### src/rtl/loopback_bist.sv
// loopback_bist: built-in self test for a serial loopback path.
// A TX FSM streams NUM_PACKETS packets of PACKET_BYTES bytes (HEADER_BYTE
// followed by (p+k) mod 256) to the serializer. An RX FSM hunts for the header
// in the returned stream, checks the payload against the same pattern, and
// reports mismatches, completed packets and pass/fail.
//
// Ports:
//   clock, reset            sole clock; synchronous active-high reset
//   start                   one-cycle run request (ignored while busy)
//   tx_data/tx_valid/tx_ready  byte stream to the serializer
//   rx_data/rx_valid        returned bytes, no backpressure
//   busy, done, pass        run status; pass is meaningful while done=1
//   error_count, pkt_count  byte mismatches (saturating), packets checked
//   timeout                 run ended by the idle watchdog
//
// Optional feature: define BIST_TIMEOUT_EN to build the RX idle watchdog
// (TIMEOUT_CYCLES). Without it, timeout stays 0 and a run waits forever.
module loopback_bist #(
  parameter int          PACKET_BYTES   = 24,
  parameter int          NUM_PACKETS    = 4,
  parameter logic [7:0]  HEADER_BYTE    = 8'hFF,
  parameter int          TIMEOUT_CYCLES = 100000
) (
  input  logic        clock,
  input  logic        reset,
  input  logic        start,
  output logic [7:0]  tx_data,
  output logic        tx_valid,
  input  logic        tx_ready,
  input  logic [7:0]  rx_data,
  input  logic        rx_valid,
  output logic        busy,
  output logic        done,
  output logic        pass,
  output logic [15:0] error_count,
  output logic [15:0] pkt_count,
  output logic        timeout
);

  localparam int              KW     = 9;
  localparam logic [KW-1:0]   K_LAST = KW'(PACKET_BYTES - 1);
  localparam logic [15:0]     P_LAST = 16'(NUM_PACKETS - 1);

  typedef enum logic {T_IDLE, T_SEND} tx_state_t;
  typedef enum logic [1:0] {R_IDLE, R_HUNT, R_CHECK, R_DONE} rx_state_t;

  tx_state_t     tx_state;
  rx_state_t     rx_state;
  logic [KW-1:0] tx_k, rx_k;
  logic [15:0]   tx_p;

  logic        launch, tx_fire, wd_fire, rx_miss;
  logic [7:0]  rx_exp;
  logic [15:0] err_next;

  assign launch  = start && !busy;
  assign tx_fire = tx_valid && tx_ready;
  // pkt_count doubles as the packet index p of the packet being checked
  assign rx_exp  = pkt_count[7:0] + rx_k[7:0];
  assign rx_miss = (rx_state == R_CHECK) && rx_valid && (rx_data != rx_exp);
  // next error count, so the last byte of a run is included in pass
  assign err_next = (rx_miss && error_count != 16'hFFFF) ? error_count + 16'd1
                                                        : error_count;

`ifdef BIST_TIMEOUT_EN
  logic [31:0] wd_cnt;

  always_ff @(posedge clock) begin
    if (reset || launch || rx_valid || !busy) wd_cnt <= '0;
    else                                     wd_cnt <= wd_cnt + 32'd1;
  end

  assign wd_fire = busy && (wd_cnt >= 32'(TIMEOUT_CYCLES));
`else
  assign wd_fire = 1'b0;
`endif

  // TX: a launch restarts the stream from any state
  always_ff @(posedge clock) begin
    if (reset) begin
      tx_state <= T_IDLE;
      tx_valid <= 1'b0;
      tx_data  <= '0;
      tx_k     <= '0;
      tx_p     <= '0;
    end else if (launch) begin
      tx_state <= T_SEND;
      tx_valid <= 1'b1;
      tx_data  <= HEADER_BYTE;
      tx_k     <= '0;
      tx_p     <= '0;
    end else if (wd_fire) begin
      tx_state <= T_IDLE;
      tx_valid <= 1'b0;
    end else begin
      case (tx_state)
        T_SEND: if (tx_fire) begin
          if (tx_k == K_LAST) begin
            if (tx_p == P_LAST) begin
              tx_state <= T_IDLE;
              tx_valid <= 1'b0;
            end else begin
              tx_p    <= tx_p + 16'd1;
              tx_k    <= '0;
              tx_data <= HEADER_BYTE;
            end
          end else begin
            tx_k    <= tx_k + KW'(1);
            tx_data <= tx_p[7:0] + tx_k[7:0] + 8'd1;
          end
        end
        default: tx_state <= T_IDLE;
      endcase
    end
  end

  // RX checker plus run status
  always_ff @(posedge clock) begin
    if (reset) begin
      rx_state    <= R_IDLE;
      rx_k        <= '0;
      busy        <= 1'b0;
      done        <= 1'b0;
      pass        <= 1'b0;
      timeout     <= 1'b0;
      error_count <= '0;
      pkt_count   <= '0;
    end else if (launch) begin
      rx_state    <= R_HUNT;
      rx_k        <= '0;
      busy        <= 1'b1;
      done        <= 1'b0;
      pass        <= 1'b0;
      timeout     <= 1'b0;
      error_count <= '0;
      pkt_count   <= '0;
    end else if (wd_fire) begin
      rx_state <= R_DONE;
      busy     <= 1'b0;
      done     <= 1'b1;
      pass     <= 1'b0;
      timeout  <= 1'b1;
    end else begin
      case (rx_state)
        R_HUNT: if (rx_valid && rx_data == HEADER_BYTE) begin
          rx_state <= R_CHECK;
          rx_k     <= KW'(1);
        end
        R_CHECK: if (rx_valid) begin
          error_count <= err_next;
          if (rx_k == K_LAST) begin
            pkt_count <= pkt_count + 16'd1;
            if (pkt_count == P_LAST) begin
              rx_state <= R_DONE;
              busy     <= 1'b0;
              done     <= 1'b1;
              pass     <= (err_next == 16'd0) && !timeout;
            end else begin
              rx_state <= R_HUNT;
            end
          end else begin
            rx_k <= rx_k + KW'(1);
          end
        end
        default: ;  // R_IDLE / R_DONE hold until start or reset
      endcase
    end
  end

endmodule

### config.mk
export PLATFORM = ihp-sg13g2
export DESIGN_NAME = loopback_bist
export DESIGN_NICKNAME = d
export VERILOG_FILES = /design/src/rtl/loopback_bist.sv
export SDC_FILE = /design/constraint.sdc
export NUM_CORES = 1
export LEC_CHECK = 0
export BUFFER_PORTS_ARGS = -buffer_cell sg13g2_buf_2
export CORE_UTILIZATION = 60
export DETAILED_ROUTE_END_ITERATION = 16
export HOLD_SLACK_MARGIN = 0.15
export MAX_ROUTING_LAYER = Metal4
export PLACE_DENSITY = 0.83
export SYNTH_ARGS = -nofsm -noshare
export SYNTH_HDL_FRONTEND = slang
export SYNTH_SLANG_ARGS = --single-unit
export TNS_END_PERCENT = 5
### constraint.sdc
create_clock -name clock -period 2.7 [get_ports clock]
set_input_delay 0.405 -clock clock [delete_from_list [all_inputs] [get_ports clock]]
set_output_delay 0.405 -clock clock [all_outputs]
set_load 0.01 [all_outputs]
# Word level (Yosys, flattened, before mapping)
# Index checks and enable logic that the tools add are counted.
dict set report totals {
  input_bits 13
  word_cells 101
  register_bits 81
  output_inout_bits 45
}
dict set report op_classes {
  eq_ne 17
  bitwise_logic 1
  reduce_logical 29
  muxes 33
  n_addsub 8
}
# operator n
set ops {}
lappend ops {{$add A16 B1 Y16 const B} 3}
lappend ops {{$mux W9} 5}
lappend ops {{$mux W8} 5}
lappend ops {{$eq A16 B2 Y1 const B} 2}
lappend ops {{$reduce_and A4 Y1} 6}
lappend ops {{$add A9 B1 Y9 const B} 2}
lappend ops {{$eq A9 B5 Y1 const B} 2}
lappend ops {{$pmux W9 S2} 1}
lappend ops {{$reduce_bool A2 Y1} 9}
lappend ops {{$add A8 B8 Y8} 2}
lappend ops {{$logic_not A16 Y1} 1}
lappend ops {{$mux W1} 16}
lappend ops {{$mux W16} 1}
lappend ops {{$ne A16 B16 Y1 const B} 1}
lappend ops {{$ne A3 B3 Y1 const B} 3}
lappend ops {{$reduce_and A3 Y1} 3}
lappend ops {{$add A8 B1 Y8 const B} 1}
lappend ops {{$eq A8 B8 Y1 const B} 1}
lappend ops {{$mux W2} 4}
lappend ops {{$ne A2 B2 Y1 const B} 4}
lappend ops {{$ne A8 B8 Y1} 1}
lappend ops {{$logic_and A1 B1 Y1} 6}
lappend ops {{$pmux W2 S2} 1}
lappend ops {{$ne A3 B2 Y1 const B} 1}
lappend ops {{other kinds (7)} 7}

# Depth between registers and ports, before layout
dict set report logic_depth {
  depth_word 6
  mapped_depth 13
  ltp_nobuf 10
}

# Worst setup path before layout
# OpenSTA, ideal clock, no wires.
dict set report synth_path {
  kind {reg-to-reg}
  startpoint {register rx_k[6]}
  endpoint {register pkt_count[15]}
  required_ns 2.580
  setup_time_ns 0.120
  slack_ns 0.797
  t_arrival_ns 1.783
  period_less_slack_ns 1.903
  stages_incl_launch_ff 14
  n_path_buf 3
  path_cell_list {dfrbpq_1 -> buf_16 -> nor4_2 -> nand4_1 -> buf_4 -> nor4_2 -> and4_1 -> buf_8 -> and4_2 -> nand3_1 -> nor2_2 -> nand3_1 -> xor2_1 -> nor2_2}
}
dict set report synth_via {
  elab_chain_cells 2
}
# element line_no
set synth_lines {}
lappend synth_lines {{from (decl)} 49} ;# logic [KW-1:0] tx_k, rx_k;
lappend synth_lines {{from (signal assigned)} 162} ;# rx_k <= rx_k + KW'(1);
lappend synth_lines {{$eq A9 B5 Y1} 151} ;# if (rx_k == K_LAST) begin
lappend synth_lines {{$reduce_and A3 Y1 (no line)} n/a}
lappend synth_lines {{to (signal assigned)} 152} ;# pkt_count <= pkt_count + 16'd1;
lappend synth_lines {{to (decl)} 36} ;# output logic [15:0] pkt_count,
# No other way between the ends.
# A chain may end at the register's enable or synchronous reset.

# Final worst setup path
dict set report layout_path {
  startpoint {register rx_k[0]}
  endpoint {register pass}
}
dict set report layout_via {
  elab_chain_cells 6
  word_cells_on_any_way 8
  classes_between {add/sub (1); eq/ne (2); mux (1); reduce/logical (4)}
}
# element line_no
set layout_lines {}
lappend layout_lines {{$add A8 B8 Y8} 59} ;# assign rx_exp = pkt_count[7:0] + rx_k[7:0];
lappend layout_lines {{$ne A8 B8 Y1} 60} ;# assign rx_miss = (rx_state == R_CHECK) && rx_valid && (rx_data != rx_exp);
lappend layout_lines {{$logic_and A1 B1 Y1} 60}
lappend layout_lines {{$logic_and A1 B1 Y1} 62} ;# assign err_next = (rx_miss && error_count != 16'hFFFF) ? error_count + 16'd1
lappend layout_lines {{$mux W16} 62}
lappend layout_lines {{$logic_not A16 Y1} 157} ;# pass <= (err_next == 16'd0) && !timeout;
lappend layout_lines {{to (signal assigned)} 157}
lappend layout_lines {{to (decl)} 34} ;# output logic pass,
# Parallel ways exist; a longest one is shown, timed or not.

==> results.toml <==
[clock_tree]
post-cts-setup-buffer-count = 0
cts_hold_buf = 0
numCtsBuffers = 17
insertion_delay_ns = 0.34
clockRootBuffer = "buf_4"
postCtsResizedCells = 0
clk_path_buf_depth = 2
ctsHtreeMaxLevel = 4
cts.clk_slew.worst_paths_ns = 0.03
tritoncts = "built"
cts_sinks = 81

[min_path]
min_to = "busy"
hold_path_depth = 2
hp-class = "in2reg"
hold_start = "reset"

[synthesis]
synth.cell_area_sq_mm = 0.009219
avgSynthCellArea_sq_um = 15.73
synth_comb_area_leader = "simple AND/OR/NAND/NOR gates"
yosys_warnings = 1
yosysSeqAreaShare_pct = 43.04
synth_cell_types = 40
synthCells = 586
ys_top_cells_by_area = "dfrbpq_1 (43%), xnor2_1 (7.7%), nor2_1 (6.9%)"
synth-seq-cells = 81
synth-simple-area-share_pct = 26.04
synth-compound-area-share_pct = 8.088
synth_mux_area_share_pct = 0.9841
synth_xor_area_share_pct = 14.33
synth_top_flop_cell = "dfrbpq_1"
yosys.area.top_type_share_pct = 43.04
yosysTopAreaCell = "dfrbpq_1"

[timing]
fmax_mhz = 456.4
drv_fanout = 1
hold_viol = 0
setup_violations = 0
max_slew.worst_pin.slew_ns = 0.4973
slew_headroom_pct = 80.17
fin_skew_ns = 0.002877
rsz0062_at_grt = "false"
finalMaxSlewViolations = 0
fin_crit_ns = 2.191
setup_tns_ns = 0
period_share_pct = 81.15
fin_ws_ns = 0.5090

[pwr]
p_comb_share_pct = 3.3
power.density_mw_per_mm2 = 242.2
sw_frac_of_total_pct = 15.59
total_power_uw = 2524
p_int_uw = 2130
pwr-share-clk_pct = 31.5
leakage_uw = 0.3332
seq_power_share_pct = 65.2
peakVddDrop_mv = 4.469
p_sw_uw = 393.6

[placement]
dpl-instance-area_sq_mm = 0.009948
io_buffers = 56
dp_hpwl_mm = 12.37
gp_congestion = 0.6487
pre_cts_ws_ns = 0.5662
dp_cells = 702

[cells_and_area]
final_cell_mix = "nor2_1 (88), dfrbpq_1 (81), tiehi (81)"
fin_area_sq_mm = 0.01042
nNetsFinal = 734
finalNonFillerCells = 734
fillers = 711
num_antenna_cells = 0
area_delta_synth_final_pct = 13.05
final_common_cell = "nor2_1"
drive_gt1_share_pct = 11.99

[grt]
grt_pass1_wl_mm = 27.12
grt.total_usage_pct = 12.56
grt_start_max_net_pins = 17
overflow = 0
antenna_found_initial = 0
grt_pass1_vias = 4401

[floorplanning]
nWellTaps = 0
die-area_sq_mm = 0.02527
io_pins = 58
die_w_microns = 159.0
coreArea_sq_mm = 0.01492
start_util_pct = 61.78
die_h_microns = 159.0
row_count = 32

[drt]
vias = 4278
drt_iter0_drc = 308
avgRoutedWirePerCell_microns = 21.95
detail_route.vias_per_cell = 5.828
ant_nets = 0
routed_wl_mm = 16.11
route.detailed.drc = 0
dr.pass1.iters = 4

[critical_path]
end_kind = "flop"
worst_ep_arrival_time_ns = 2.41
crit_type = "reg2reg"
rr_worst_depth = 12
path_cells = "buf_1 -> a22oi_1 -> o21ai_1 -> a21oi_1 -> o21ai_1 -> and4_1 -> nor3_2 -> a21oi_2 -> buf_1 -> nand4_1 -> a221oi_1 -> a21o_1"
r2r-end = "pass"
cp_slowest_stage_delay_ns = 0.23
regToRegStartpoint = "rx_k[0]"
cp-start-kind = "flop"
cp_max_fo = 8
crit_slowest_cell = "dfrbpq_1"
worst_ep_required_time_ns = 2.92
r2r_setup_slack_ns = 0.51

[status]
violations = "fanout limit"
outcome = "finished, violations left"

[job]
cap_viol_max_count = 0
-- power groups by stage --
stage	clock [uW]	combinational (uW)	sequential, uW
2_1_floorplan	0	49.2	1660
3_3_place_gp	0	80.4	1660
3_5_place_dp	0	82.3	1660
4_1_cts	816	82.7	1640
5_1_grt	865	96.1	1640
6_report	795	83.8	1650
-- how the worst max path moves through the flow --
stage	end	startpoint	slack, ns
finish	pass	rx_k[0]	0.51
global route	pass	rx_k[0]	0.31
CTS	tx_p[14]	tx_k[1]	0.54
detailed placement	pass	rx_data[3]	0.57
global placement	pass	rx_data[3]	0.61
floorplan	pkt_count[15]	rx_k[6]	0.80
-- cell families (layout without fill, tap and decap cells) --
logic type             count (synthesis)  in the layout
multiplexers                           5              5
AND/OR/NAND/NOR                      266            266
AO/OA/AOI/OAI                         70             70
buffers and inverters                 71            139
XOR/XNOR                              91             91
other                                  2             82
flip-flops                            81             81
-- area by class of cell --
type | instances | area, sq um | area share, %
clock inverter | 15 | 81.65 | 0.7834
sequential | 81 | 3968 | 38.07
multi-input combinational | 432 | 4558 | 43.73
clock buffer | 17 | 391.9 | 3.760
inverter | 29 | 159.7 | 1.532
timing repair buffer | 78 | 667.7 | 6.407
tie | 82 | 595.1 | 5.710
-- routing by layer --
| layer | wire, microns | global-route usage, % | share of wire (%) | up-vias |
|---|---|---|---|---|
| Metal4 | 722 | 0.3210 | 4.5 | 0 |
| Metal5 | 0 | - | 0 | - |
| Metal3 | 6797 | 13.00 | 42 | 130 |
| Metal1 | - | - | - | 2232 |
| Metal2 | 8590 | 24.22 | 53 | 1916 |
-- flip-flops by register name, summed over array words and instances (netlist names), 2 cells and up --
signal and count:
rx_state 2, pkt_count 16, tx_data 8, rx_k 9
error_count 16, tx_k 9, tx_p 16
-- synth_stat cells (9+ instances only) --
| cell type | n |
|---|---|
| xor2_1 | 42 |
| buf_1 | 24 |
| a21oi_1 | 22 |
| nor3_1 | 19 |
| nand4_1 | 15 |
| o21ai_1 | 24 |
| nand3_1 | 32 |
| nor2_1 | 88 |
| xnor2_1 | 49 |
| nor4_1 | 11 |
| and4_1 | 9 |
| dfrbpq_1 | 81 |
| or2_1 | 9 |
| and2_1 | 16 |
| inv_1 | 28 |
| nand2_1 | 40 |
| a221oi_1 | 13 |
-- critical path: cells and delay by family, from the launching register on --
kind	cells	cell delay (ns)
flops	1	0.23
compound gates	7	1.04
simple gates	3	0.47
buf+inv	2	0.32
-- stage by stage --
stage | util, % | hold slack (ns)
final | 69.84 | 0.2409
after global routing | 69.84 | 0.2366
after CTS | 69.84 | 0.2271
after detailed placement | 66.67 | 0.2945
after global placement | 66.67 | 0.2912
after floorplan | - | 0.2957
Note: power is estimated with default switching activity, not from simulation.
